## config.mk

```make
export PLATFORM = ihp-sg13g2
export DESIGN_NAME = cpu_controller
export DESIGN_NICKNAME = d
export VERILOG_FILES = /design/src/rtl/cpu_controller.sv
export SDC_FILE = /design/constraint.sdc
export NUM_CORES = 1
export LEC_CHECK = 0
export ABC_AREA = 1
export BUFFER_PORTS_ARGS = -buffer_cell sg13g2_buf_4
export CAP_MARGIN = 25
export CORE_AREA = 22 22 85 88
export CTS_CLUSTER_DIAMETER = 100
export DETAILED_ROUTE_END_ITERATION = 10
export DIE_AREA = 0 0 107 110
export GPL_ROUTABILITY_DRIVEN = 0
export PLACE_DENSITY_LB_ADDON = 0.08
export REMOVE_ABC_BUFFERS = 1
export SLEW_MARGIN = 25
export SYNTH_ARGS = -nofsm -noshare
export SYNTH_HDL_FRONTEND = slang
export SYNTH_SLANG_ARGS = --single-unit
```

## constraint.sdc

```tcl
create_clock -name clk -period 0.99 [get_ports clk]
set_clock_uncertainty 0.05 [all_clocks]
set_input_delay 0.0495 -clock clk [delete_from_list [all_inputs] [get_ports clk]]
set_output_delay 0.0495 -clock clk [all_outputs]
set_load 0.05 [all_outputs]
```

## src/rtl/cpu_controller.sv

```systemverilog
// Moore control FSM for a multicycle CPU: fetch, decode, ALU ops,
// immediate moves, LDR/STR with a memory handshake, conditional branch, halt.
module cpu_controller (
  input  logic       clk,
  input  logic       rst_n,
  input  logic [2:0] opcode,
  input  logic [1:0] ALU_op,
  input  logic [2:0] cond,
  input  logic [2:0] status,
  input  logic       mem_rdy,
  output logic [1:0] reg_sel,
  output logic       w_en,
  output logic       en_A,
  output logic       en_B,
  output logic       en_C,
  output logic       en_status,
  output logic       sel_A,
  output logic       sel_B,
  output logic [1:0] wb_sel,
  output logic       load_ir,
  output logic       load_pc,
  output logic       reset_pc,
  output logic       load_addr,
  output logic       pc_sel,
  output logic       sel_addr,
  output logic [1:0] mem_cmd,
  output logic       halted
);

  typedef enum logic [4:0] {
    S_RST, S_IF1, S_IF2, S_UPC, S_DEC,
    S_GETA, S_GETB, S_EXEC, S_WB, S_WBI,
    S_ADDR, S_LADDR, S_MRD, S_LWB,
    S_SRD, S_SC, S_MWR, S_BR, S_HALT
  } state_t;

  localparam logic [1:0] SEL_RM = 2'b00;
  localparam logic [1:0] SEL_RD = 2'b01;
  localparam logic [1:0] SEL_RN = 2'b10;

  localparam logic [1:0] CMD_NONE  = 2'b00;
  localparam logic [1:0] CMD_READ  = 2'b01;
  localparam logic [1:0] CMD_WRITE = 2'b10;

  state_t state;
  state_t state_next;

  // Instruction class decode from the (stable) IR fields.
  logic is_mov_imm, is_mov_reg, is_alu, is_ldr, is_str, is_branch;
  logic is_cmp, is_mvn, is_mem;
  logic flag_n, flag_v, flag_z, taken;

  assign is_mov_imm = (opcode == 3'b110) && (ALU_op == 2'b10);
  assign is_mov_reg = (opcode == 3'b110) && (ALU_op == 2'b00);
  assign is_alu     = (opcode == 3'b101);
  assign is_ldr     = (opcode == 3'b011) && (ALU_op == 2'b00);
  assign is_str     = (opcode == 3'b100) && (ALU_op == 2'b00);
  assign is_branch  = (opcode == 3'b001);
  assign is_cmp     = is_alu && (ALU_op == 2'b01);
  assign is_mvn     = is_alu && (ALU_op == 2'b11);
  assign is_mem     = is_ldr || is_str;

  assign flag_n = status[2];
  assign flag_v = status[1];
  assign flag_z = status[0];

  // Branch condition evaluation against the registered flags.
  always_comb begin
    unique case (cond)
      3'b000:  taken = 1'b1;
      3'b001:  taken = flag_z;
      3'b010:  taken = !flag_z;
      3'b011:  taken = flag_n ^ flag_v;
      3'b100:  taken = (flag_n ^ flag_v) | flag_z;
      default: taken = 1'b0;
    endcase
  end

  // State register with synchronous active-low reset.
  always_ff @(posedge clk) begin
    // NOTE: non-blocking so every flop samples pre-edge values; blocking here would race other sequential blocks.
    if (!rst_n) state <= S_RST;
    else        state <= state_next;
  end

  // Next-state logic; only IF1, MRD and MWR look at mem_rdy.
  always_comb begin
    // NOTE: default assigned first so every path drives state_next; a missed branch would otherwise infer a latch.
    state_next = state;
    unique case (state)
      S_RST:   state_next = S_IF1;
      S_IF1:   if (mem_rdy) state_next = S_IF2;
      S_IF2:   state_next = S_UPC;
      S_UPC:   state_next = S_DEC;
      S_DEC: begin
        if      (is_mov_imm)        state_next = S_WBI;
        else if (is_mov_reg)        state_next = S_GETB;
        else if (is_alu || is_mem)  state_next = S_GETA;
        else if (is_branch)         state_next = S_BR;
        else                        state_next = S_HALT;
      end
      S_GETA:  state_next = is_mem ? S_ADDR : S_GETB;
      S_GETB:  state_next = S_EXEC;
      S_EXEC:  state_next = is_cmp ? S_IF1 : S_WB;
      S_WB:    state_next = S_IF1;
      S_WBI:   state_next = S_IF1;
      S_ADDR:  state_next = S_LADDR;
      S_LADDR: state_next = is_ldr ? S_MRD : S_SRD;
      S_MRD:   if (mem_rdy) state_next = S_LWB;
      S_LWB:   state_next = S_IF1;
      S_SRD:   state_next = S_SC;
      S_SC:    state_next = S_MWR;
      S_MWR:   if (mem_rdy) state_next = S_IF1;
      S_BR:    state_next = S_IF1;
      S_HALT:  state_next = S_HALT;
      default: state_next = S_RST;
    endcase
  end

  // Moore output decode; everything not named for a state stays 0.
  always_comb begin
    reg_sel   = SEL_RM;
    w_en      = 1'b0;
    en_A      = 1'b0;
    en_B      = 1'b0;
    en_C      = 1'b0;
    en_status = 1'b0;
    sel_A     = 1'b0;
    sel_B     = 1'b0;
    wb_sel    = 2'b00;
    load_ir   = 1'b0;
    load_pc   = 1'b0;
    reset_pc  = 1'b0;
    load_addr = 1'b0;
    pc_sel    = 1'b0;
    sel_addr  = 1'b0;
    mem_cmd   = CMD_NONE;
    halted    = 1'b0;
    unique case (state)
      S_RST:   begin load_pc = 1'b1; reset_pc = 1'b1; end
      S_IF1:   mem_cmd = CMD_READ;
      S_IF2:   load_ir = 1'b1;
      S_UPC:   load_pc = 1'b1;
      S_DEC:   ;
      S_GETA:  begin reg_sel = SEL_RN; en_A = 1'b1; end
      S_GETB:  begin reg_sel = SEL_RM; en_B = 1'b1; end
      S_EXEC: begin
        en_C      = 1'b1;
        sel_A     = is_mov_reg || is_mvn;
        en_status = is_cmp;
      end
      S_WB:    begin reg_sel = SEL_RD; w_en = 1'b1; wb_sel = 2'b00; end
      S_WBI:   begin reg_sel = SEL_RN; w_en = 1'b1; wb_sel = 2'b10; end
      S_ADDR:  begin sel_B = 1'b1; en_C = 1'b1; end
      S_LADDR: load_addr = 1'b1;
      S_MRD:   begin mem_cmd = CMD_READ; sel_addr = 1'b1; end
      S_LWB:   begin reg_sel = SEL_RD; w_en = 1'b1; wb_sel = 2'b11; end
      S_SRD:   begin reg_sel = SEL_RD; en_B = 1'b1; end
      S_SC:    begin sel_A = 1'b1; en_C = 1'b1; end
      S_MWR:   begin mem_cmd = CMD_WRITE; sel_addr = 1'b1; end
      S_BR:    begin load_pc = 1'b1; pc_sel = taken; end
      S_HALT:  halted = 1'b1;
      default: ;
    endcase
  end

endmodule

```

# == Word-level counts from Yosys, hierarchy flattened ==
# Cells that the tools add are included.
# word_totals
in_bits,14
ff_bits,5
wordCells,88
# classes
bitwise,2
n_eq_ne,33
n_mux,29
n_reduce_logical,23
# ops
operator,count
$pmux W5 S15,1
$eq A5 B4 Y1 const B,8
$mux W5,6
$eq A5 B3 Y1 const B,4
$eq A5 B5 Y1 const B,3
$mux W1,13
$eq A3 B3 Y1 const B,4
$pmux W2 S2,3
$reduce_or A3 Y1,4
$eq A5 B2 Y1 const B,2
$eq A3 B2 Y1 const B,3
$mux W4,2
$reduce_or A2 Y1,4
$eq A3 B1 Y1 const B,2
$logic_and A1 B1 Y1,6
$ne A2 B2 Y1 const B,3
$eq A5 B1 Y1 const B,1
$logic_not A5 Y1,1
$pmux W1 S5,1
$reduce_or A5 Y1,1
$eq A2 B2 Y1 const B,2
$mux W2,2
$logic_not A3 Y1,1
$logic_or A1 B1 Y1,3
7 further kinds,7

# == Longest topological paths before layout ==
# Gate-level depths: netlist (run 1).
# depth
ltp_word,8
depth_mapped,8

# == Least setup slack after synthesis (run 1) ==
# Ideal clock, no wire load.
# synth_path
path_type,register to output
startpoint,register state[4]
endpoint,output port wb_sel[0]
setup_slack_ps,-282
stages_incl_launch_ff,6
n_path_buf,0
t_arrival_ps,1173
cell_sequence,dfrbpq_1 inv_2 nand3_1 nor2_1 inv_1 nor2_1
# synth_via
elab_chain_len,2
elab_cells_between_ends,3
classes_between,eq/ne: 2; mux: 1
# synth_rtl
element,line_no,source
from (decl),45,state_t state;
from (signal assigned),83,else state <= state_next;
$eq A5 B4 Y1,139,unique case (state)
$pmux W2 S2 *,139,
to (decl),19,"output logic [1:0] wb_sel,"
# Mark *: on every way between the ends. The rest lies on a longest branch, timed or not.

# == Worst setup path after layout (run 1) ==
# layout_path
startpoint,register state[2]
endpoint,output port pc_sel
# layout_via
elab_chain_len,2
# layout_rtl
element,line_no,source
$eq A5 B5 Y1,139,
$mux W1,139,
to (decl),24,"output logic pc_sel,"
# No other way between the ends.

==> results.toml, run 1 <==
[setup_path]
startpoint = "state[2]"
reg2reg_to = "state[0]"
endpoint = "pc_sel"
r2r_start = "state[0]"
critPathLaunchType = "register"
cp.required_ps = 890
endpoint_kind = "output port"
reg2reg_depth = 10
path_class = "reg -> out"
r2r_slack_ps = -110
critPathArrivalTime_ps = 1020
path_max_fanout = 3

[power_and_ir_drop]
max-vdd-ir-drop_mv = 9.364
intPower_uw = 1042
p_sw_uw = 890.9
power_density_nw_per_um2 = 711.8
p_seq_frac = 0.208
combPwrFrac = 0.731
power_leakage_uw = 0.1072
clkPwrFrac = 0.061
switching_share = 0.4608

[run_status]
violations = "negative setup slack"
outcome = "finished, violations left"

[synth]
synth_top_area_cell = "dfrbpq_1"
yosysWarnings = 1
synth_cell_types = 20
avgSynthCellArea_um2 = 9.497
synth.most_common_cell = "nand2_1"
synth_top_area_frac = 0.1829
syn_inst = 141
synthTopCellsByCount = "nand2_1 (29), nor2_1 (26), inv_1 (21), nand3_1 (16), o21ai_1 (10)"
synth_ff_type = "dfrbpq_1"
synth_area_um2 = 1339
ys_seq_area_frac = 0.1829
synth_area_leaders = "dfrbpq_1 (18%), nand2_1 (16%), nor2_1 (14%)"
synth-seq-cells = 5

[floorplan]
die_area_um2 = 11770
core_area_um2 = 4041
start_util = 0.3314
tap-cell-count = 0
io_pins = 34
rows = 17
die_width_um = 107
die_h_um = 110

[clocking]
clock_path_buffers = 2
cts_buffers = 3
cts-hold-fix-buffers = 0
clk_pin_slew_ps = 40
cts.sinks = 5
cts_max_level = 1
clk_latency_ps = 140
cts_tree = "built"
cts_root_buffer = "buf_2"

[grt]
first_global_vias = 1217
grt_usage = 0.05472
grt_max_degree = 7
grt_pass1_wl_um = 7236
antenna_found_initial = 0
grt-ovfl-total = 0

[sta]
finalSetupViolations = 22
max_freq_mhz = 894.2
fin_ws_ps = -128.4
finalHoldViolations = 0
slew_viol_final = 0
rsz0062_at_grt = "yes"
drv_fanout = 0
period_share = 1.130
tightest_slew_ps = 178.6
period_needed_ps = 1118
slew-limit-headroom = 0.9288

[run]
maxCapViolCount = 0

[routing]
dr.pass1.iters = 4
wirelength_um = 4574
viasPerCell = 5.060
drc = 0
dr.first_iter.drc_count = 105
detail-route-antenna-nets = 0
wl_per_cell_um = 18.44
via_count = 1255

[placement]
dp_cells = 214
place_area_um2 = 2112
io_buffers = 33
hpwl_um = 3475

[min_path]
hold_path_class = "in -> reg"

[final_layout]
syn_to_final_growth_pct = 102.8
fin_cells = 248
drive_gt1_frac = 0.4879
fin_area_um2 = 2716
largest_register = "state"
diodes = 0
reg_top3 = "state x5"
nNetsFinal = 263
largest_reg_flops = 5
## logic make-up after synthesis
logic type | share of synthesized area
other | 0.005420
XOR/XNOR | 0.01084
flip-flops | 0.1829
AO/OA/AOI/OAI | 0.1301
buffers and inverters | 0.1152
AND/OR/NAND/NOR | 0.5556
## placed cells by master, fill, tap and decap left out
cell type,instances
buf_1,44
buf_2,24
nor2_2,21
nand2_1,18
buf_4,17
buf_8,17
nand3_1,16
inv_2,14
nand2_2,14
nor2_1,12
inv_1,11
o21ai_1,10
dfrbpq_2,5
tiehi,5
nor3_2,3
nor3_1,3
a21oi_2,3
inv_4,2
a21oi_1,2
xnor2_1,1
a21o_1,1
a221oi_1,1
nor2b_1,1
a22oi_1,1
nor2b_2,1
nor4_1,1
## critical path, stage by stage (launching register included)
cell,delay [ps]
dfrbpq_2,210
nor2_2,100
nand2_2,70
nor2_2,70
inv_2,40
a21o_1,100
a221oi_1,110
buf_4,180
## area by class of cell
cell class / count / area, um^2
Timing Repair Buffer: 99 / 1158
Fill cell: 222 / 1325
Clock buffer: 3 / 27.22
Tie cell: 5 / 36.29
Clock inverter: 1 / 5.443
Sequential cell: 5 / 254.0
Inverter: 26 / 177.8
Multi-Input combinational cell: 109 / 1058
## worst min-delay path by stage
| stage | from | slack, ps | depth (start not counted) | endpoint |
|---|---|---|---|---|
| floorplan | rst_n | 100 | 2 | state[0] |
| global placement | rst_n | 170 | 3 | state[0] |
| detailed placement | rst_n | 170 | 3 | state[0] |
| CTS | rst_n | 30 | 3 | state[0] |
| global route | rst_n | 20 | 3 | state[0] |
| finish | rst_n | 30 | 3 | state[0] |
## what timing repair did
item	CTS	global route
setup endpoints to repair	22	25
setup buffers	24	11
resized for setup	51	33
pin swaps	18	26
## metal layers
metal	wire, um	share of wire	track usage	vias to the layer above
Metal1	-	-	-	661
Metal2	2734	0.60	0.1593	544
Metal4	243	0.053	0.002042	0
Metal5	0	0	0	-
Metal3	1597	0.35	0.06815	50
## power groups by stage
stage               Sequential [uW]  Clock (uW)  Combinational [uW]
finish                          403         118                1410
global route                    407         131                1510
CTS                             397         118                1300
detailed placement              392           0                1040
global placement                391           0                1040
floorplan                       387           0                 619
## per-stage QoR
step                hold WS, ps  setup TNS [ps]    util  total power (uW)  setup slack [ps]
floorplan                 98.83           -1215       -              1005            -282.1
global placement          171.5          -123.5  0.5227              1435            -48.71
detailed placement        174.9          -164.4  0.5227              1436            -55.96
CTS                       25.11          -877.8  0.6255              1811            -101.0
global route              20.21           -2595  0.6722              2049            -184.7
finish                    27.37           -1081  0.6722              1933            -128.4
Note: power is estimated with default switching activity, not from simulation.
==> run 2: changes to the inputs <==
- BUFFER_PORTS_ARGS: -buffer_cell sg13g2_buf_4 -> -buffer_cell sg13g2_buf_2
- CTS_BUF_LIST: not set -> sg13g2_buf_8
==> run 2 against run 1 <==
  * The run still ends with negative setup slack unresolved
  * First-iteration DRC count grew 14%
  * Non-clock buffer count is 6 lower
  * Sequential share of layout area is 0.23 points higher
  * Register-to-register slack about the same
  * Cell count fell by 2.4%
  * Cell area decreased by 2.4%
  * Fmax increased by 1.7%
  * Sequential cell count did not move
  * Count of clock-buffer cells in the layout unchanged
  * Setup slack better by 19 ps
  * Utilization shrank 1.6 points
  * Largest cell class is now multi-input gates
==> results.toml, run 2 (synthesis gave the netlist of run 1 again) <==
[setup_path]
path_max_fanout = 7
cp_cell_sequence = "inv_2 -> nand3_1 -> buf_1 -> nor2_2 -> buf_1 -> buf_4"
slowest_delay_ps = 220
cpMostUsedCell = "buf_1"
endpoint_kind = "output port"
critPathArrivalTime_ps = 1000
critPathLaunchType = "register"
path_class = "reg -> out"
cp.required_ps = 890
slowest_stage = "dfrbpq_2"

[grt]
grt_pass1_wl_um = 7250
grt-ovfl-total = 0
first_global_vias = 1209
grt_busiest_layer = "Metal2"
antenna_found_initial = 0
grt_util_metal4 = 0
grt_max_degree = 8
use_metal3 = 0.07548
grt_usage = 0.05535
gr-usage-metal2 = 0.1548

[floorplan]
rows = 17
core_area_um2 = 4041
die_h_um = 110
io_pins = 34
start_util = 0.3314
die_width_um = 107
die_area_um2 = 11770
tap-cell-count = 0

[power_and_ir_drop]
total_power_uw = 2124
power_density_nw_per_um2 = 801.1
power_leakage_uw = 0.1088
max-vdd-ir-drop_mv = 22.73

[clocking]
cts_tree = "built"
cts_max_level = 1
clk_pin_slew_ps = 20
cts.sinks = 5
cts_root_buffer = "buf_8"
clk_latency_ps = 120
cts_buffers = 3
clock_path_buffers = 2

[sta]
max_freq_mhz = 909.6
finalHoldViolations = 0
slew-limit-headroom = 0.9284
drv_fanout = 0
tightest_slew_ps = 179.4
fin_ws_ps = -109.4
finalSetupViolations = 19
period_share = 1.111
rsz0062_at_grt = "yes"
period_needed_ps = 1099
slew_viol_final = 0

[routing]
wl_metal4_um = 230
dr.first_iter.drc_count = 120
detail-route-antenna-nets = 0
drt-metal2-wl_um = 2868
viasPerCell = 5.215
via_count = 1262
dr.pass1.iters = 4
wl_per_cell_um = 19.95
drc = 0
wirelength_um = 4827
wl_metal3_um = 1728

[final_layout]
largest_register = "state"
seqCellArea_um2 = 254.0
nNetsFinal = 257
fillers = 241
multiInputGateArea_um2 = 1074
drive_gt1_frac = 0.4876
diodes = 0
largest_reg_flops = 5
reg_top3 = "state x5"
final_common_cell = "buf_1"
syn_to_final_growth_pct = 97.97
fin_cells = 242
mostFrequentLayoutCells = "buf_1 (44), buf_2 (27), nor2_2 (24)"

[min_path]
hold_path_class = "in -> reg"

[placement]
dp_cells = 213
io_buffers = 33
hpwl_um = 3428

[run]
maxCapViolCount = 0

[run_status]
outcome = "finished, violations left"
violations = "negative setup slack"
[run 2: layout make-up]
class / count / area share
Clock buffer: 3 / 0.02669
Tie cell: 5 / 0.01369
Clock inverter: 1 / 0.002053
Sequential cell: 5 / 0.09582
Timing Repair Buffer: 93 / 0.3915
Inverter: 26 / 0.06502
Multi-Input combinational cell: 109 / 0.4052
[run 2: critical path: cells and delay by family, from the launching register on]
kind / cells / cell delay, ps
AND/OR/NAND/NOR: 2 / 260
flip-flops: 1 / 220
buffers and inverters: 4 / 390
[run 2: repair_timing]
| action | CTS | global route |
|---|---|---|
| resized for setup | 71 | 31 |
| setup buffers | 17 | 15 |
| pin swaps | 15 | 25 |
| setup endpoints to repair | 23 | 24 |
| hold buffers | 0 | 0 |
[run 2: report_power, final]
part | switching, uW | internal (uW) | total (uW)
sequential | 63.5 | 357 | 420
clock | 75.4 | 225 | 300
combinational | 790 | 614 | 1400
[run 2: path summary, 6_finish.rpt]
| path | from | depth (start not counted) | slack [ps] | endpoint |
|---|---|---|---|---|
| max | state[4] | 6 | -110 | sel_B |
| min | rst_n | 3 | 40 | state[0] |
| max reg2reg | state[4] | 8 | -100 | state[4] |
| min reg2reg | state[0] | 5 | 510 | state[0] |
[run 2: metrics by stage]
| stage | hold WS (ps) | util | area, um^2 | setup TNS [ps] | setup slack, ps |
|---|---|---|---|---|---|
| final | 43.84 | 0.6560 | 2651 | -1172 | -109.4 |
| after global routing | 49.90 | 0.6560 | 2651 | -2473 | -176.7 |
| after CTS | 52.05 | 0.6080 | 2457 | -532.5 | -77.13 |
| after detailed placement | 179.7 | 0.4764 | 1925 | -178.4 | -61.66 |
| after global placement | 179.9 | 0.4764 | 1925 | -121.4 | -34.41 |
| after floorplan | 98.83 | - | 1368 | -1215 | -282.1 |
[run 2: routing by layer]
| metal | vias to the layer above | part of all wire |
|---|---|---|
| Metal1 | 648 | - |
| Metal2 | 569 | 0.59 |
| Metal3 | 45 | 0.36 |
| Metal4 | 0 | 0.048 |
| Metal5 | - | 0 |
==> run 3: changes to the inputs <==
- SETUP_SLACK_MARGIN: not set -> 0.05
==> run 3 against run 2 <==
  * Critical endpoint is now pc_sel
  * The run still ends with negative setup slack unresolved
  * Critical path type unchanged
  * Critical path depth grew 1
  * Cell area up 1.4%
  * Largest power group unchanged
  * Largest cell class is now buffers
  * Power decreased by 1.9%
  * Highest routed layer unchanged
  * Global-route usage grew 0.18 points
  * Count of clock-buffer cells in the layout is the same
==> results.toml, run 3 (synthesis gave the netlist of run 1 again) <==
[setup_path]
critPathLaunchType = "register"
critPathArrivalTime_ps = 1010
endpoint_kind = "output port"
path_class = "reg -> out"
cp_cell_sequence = "nor2_2 -> nand2_2 -> nor2_2 -> inv_2 -> a21o_1 -> a221oi_1 -> buf_4"
slowest_delay_ps = 200
path_max_fanout = 4
r2r_start = "state[2]"
reg2reg_depth = 10
slowest_stage = "dfrbpq_2"
cpMostUsedCell = "nor2_2"
cp.required_ps = 890
r2r_slack_ps = -110
reg2reg_to = "state[0]"
startpoint = "state[2]"

[grt]
grt_max_degree = 8
grt_usage = 0.05715
grt-ovfl-total = 0
grt_busiest_layer = "Metal2"
grt_util_metal4 = 0.002042
antenna_found_initial = 0
use_metal3 = 0.07643
grt_pass1_wl_um = 7488
first_global_vias = 1229
gr-usage-metal2 = 0.1597

[final_layout]
reg_top3 = "state x5"
nNetsFinal = 261
final_common_cell = "buf_1"
fin_area_um2 = 2687
largest_register = "state"
syn_to_final_growth_pct = 100.7
largest_reg_flops = 5
utilization = 0.6650
drive_gt1_frac = 0.4919
diodes = 0
mostFrequentLayoutCells = "buf_1 (42), buf_2 (33), nor2_2 (24)"

[routing]
dr.first_iter.drc_count = 98
wirelength_um = 4754
dr.pass1.iters = 4
via_count = 1245
viasPerCell = 5.061
drc = 0
wl_metal4_um = 266
detail-route-antenna-nets = 0
drt-metal2-wl_um = 2783
wl_metal3_um = 1704
wl_per_cell_um = 19.33

[power_and_ir_drop]
max-vdd-ir-drop_mv = 18.24
power_density_nw_per_um2 = 775.2
power_leakage_uw = 0.1081

[min_path]
hold_path_depth = 3
worst_hold_path.endpoint = "state[0]"
hold_path_class = "in -> reg"
hp-start = "rst_n"

[placement]
hpwl_um = 3428
io_buffers = 33
place_area_um2 = 1925

[clocking]
cts_max_level = 1
clock_path_buffers = 2
clk_pin_slew_ps = 20
cts_root_buffer = "buf_8"
cts_buffers = 3
clk_latency_ps = 120
cts.sinks = 5
cts_tree = "built"

[sta]
period_needed_ps = 1110
drv_fanout = 0
fin_ws_ps = -119.9
period_share = 1.121
slew-limit-headroom = 0.9153
fin_tns_setup_ps = -1286
tightest_slew_ps = 212.3
max_freq_mhz = 901.0
slew_viol_final = 0
finalHoldViolations = 0
finalSetupViolations = 25
rsz0062_at_grt = "yes"

[run_status]
violations = "negative setup slack"
outcome = "finished, violations left"

[floorplan]
core_area_um2 = 4041
rows = 17
die_h_um = 110
start_util = 0.3314
tap-cell-count = 0
die_width_um = 107
die_area_um2 = 11770
io_pins = 34

[run]
maxCapViolCount = 0
run 3: cell count changes in the layout (fill, tap and decap cells not counted), sizes merged:
cell  previous run  this run
buf             96       100
run 3: worst max path at each step:
stage / to / slack, ps / cells past startpoint
6_report: pc_sel / -120 / 7
5_1_grt: pc_sel / -180 / 7
4_1_cts: pc_sel / -80 / 7
3_5_place_dp: pc_sel / -60 / 8
3_3_place_gp: state[0] / -30 / 8
2_1_floorplan: wb_sel[0] / -280 / 5
run 3: worst max-delay path, delay by kind of cell, from the launching register on:
kind | cells | cell delay, ps
AOI/OAI and AO/OA | 2 | 200
DFF | 1 | 200
buffers and inverters | 2 | 210
and+or+nand+nor | 3 | 270
run 3: power by group:
group | switching [uW] | internal [uW] | total, uW
clock network | 74.6 | 225 | 300
registers | 54.1 | 356 | 410
logic | 785 | 588 | 1370
total | 914 | 1170 | 2080
run 3: layout make-up:
| class | count | area (um^2) |
|---|---|---|
| timing repair buffer | 97 | 1087 |
| fill | 233 | 1354 |
| clock inverter | 1 | 5.443 |
| inverter | 26 | 179.6 |
| sequential | 5 | 254.0 |
| tie | 5 | 36.29 |
| multi-input combinational | 109 | 1054 |
| clock buffer | 3 | 70.76 |
run 3: repair_timing:
item,4_1_cts,5_1_grt
setup buffers,24,8
setup endpoints to repair,25,25
hold buffers,0,0
endpoints found under the hold margin,0,0
pin swaps,21,21
resized for setup,94,12
run 3: metal layers:
metal / share of wire / vias up
Metal1: - / 655
Metal2: 0.59 / 537
Metal3: 0.36 / 53
Metal4: 0.056 / 0
Metal5: 0 / -
run 3: per-stage QoR:
step	hold WS [ps]	cells	worst slack (ps)	total power, uW
floorplan	98.83	145	-282.1	1005
global placement	179.9	213	-34.41	1365
detailed placement	179.7	213	-61.66	1371
CTS	52.05	240	-76.08	2025
global route	58.73	246	-180.2	2198
finish	54.14	246	-119.9	2083
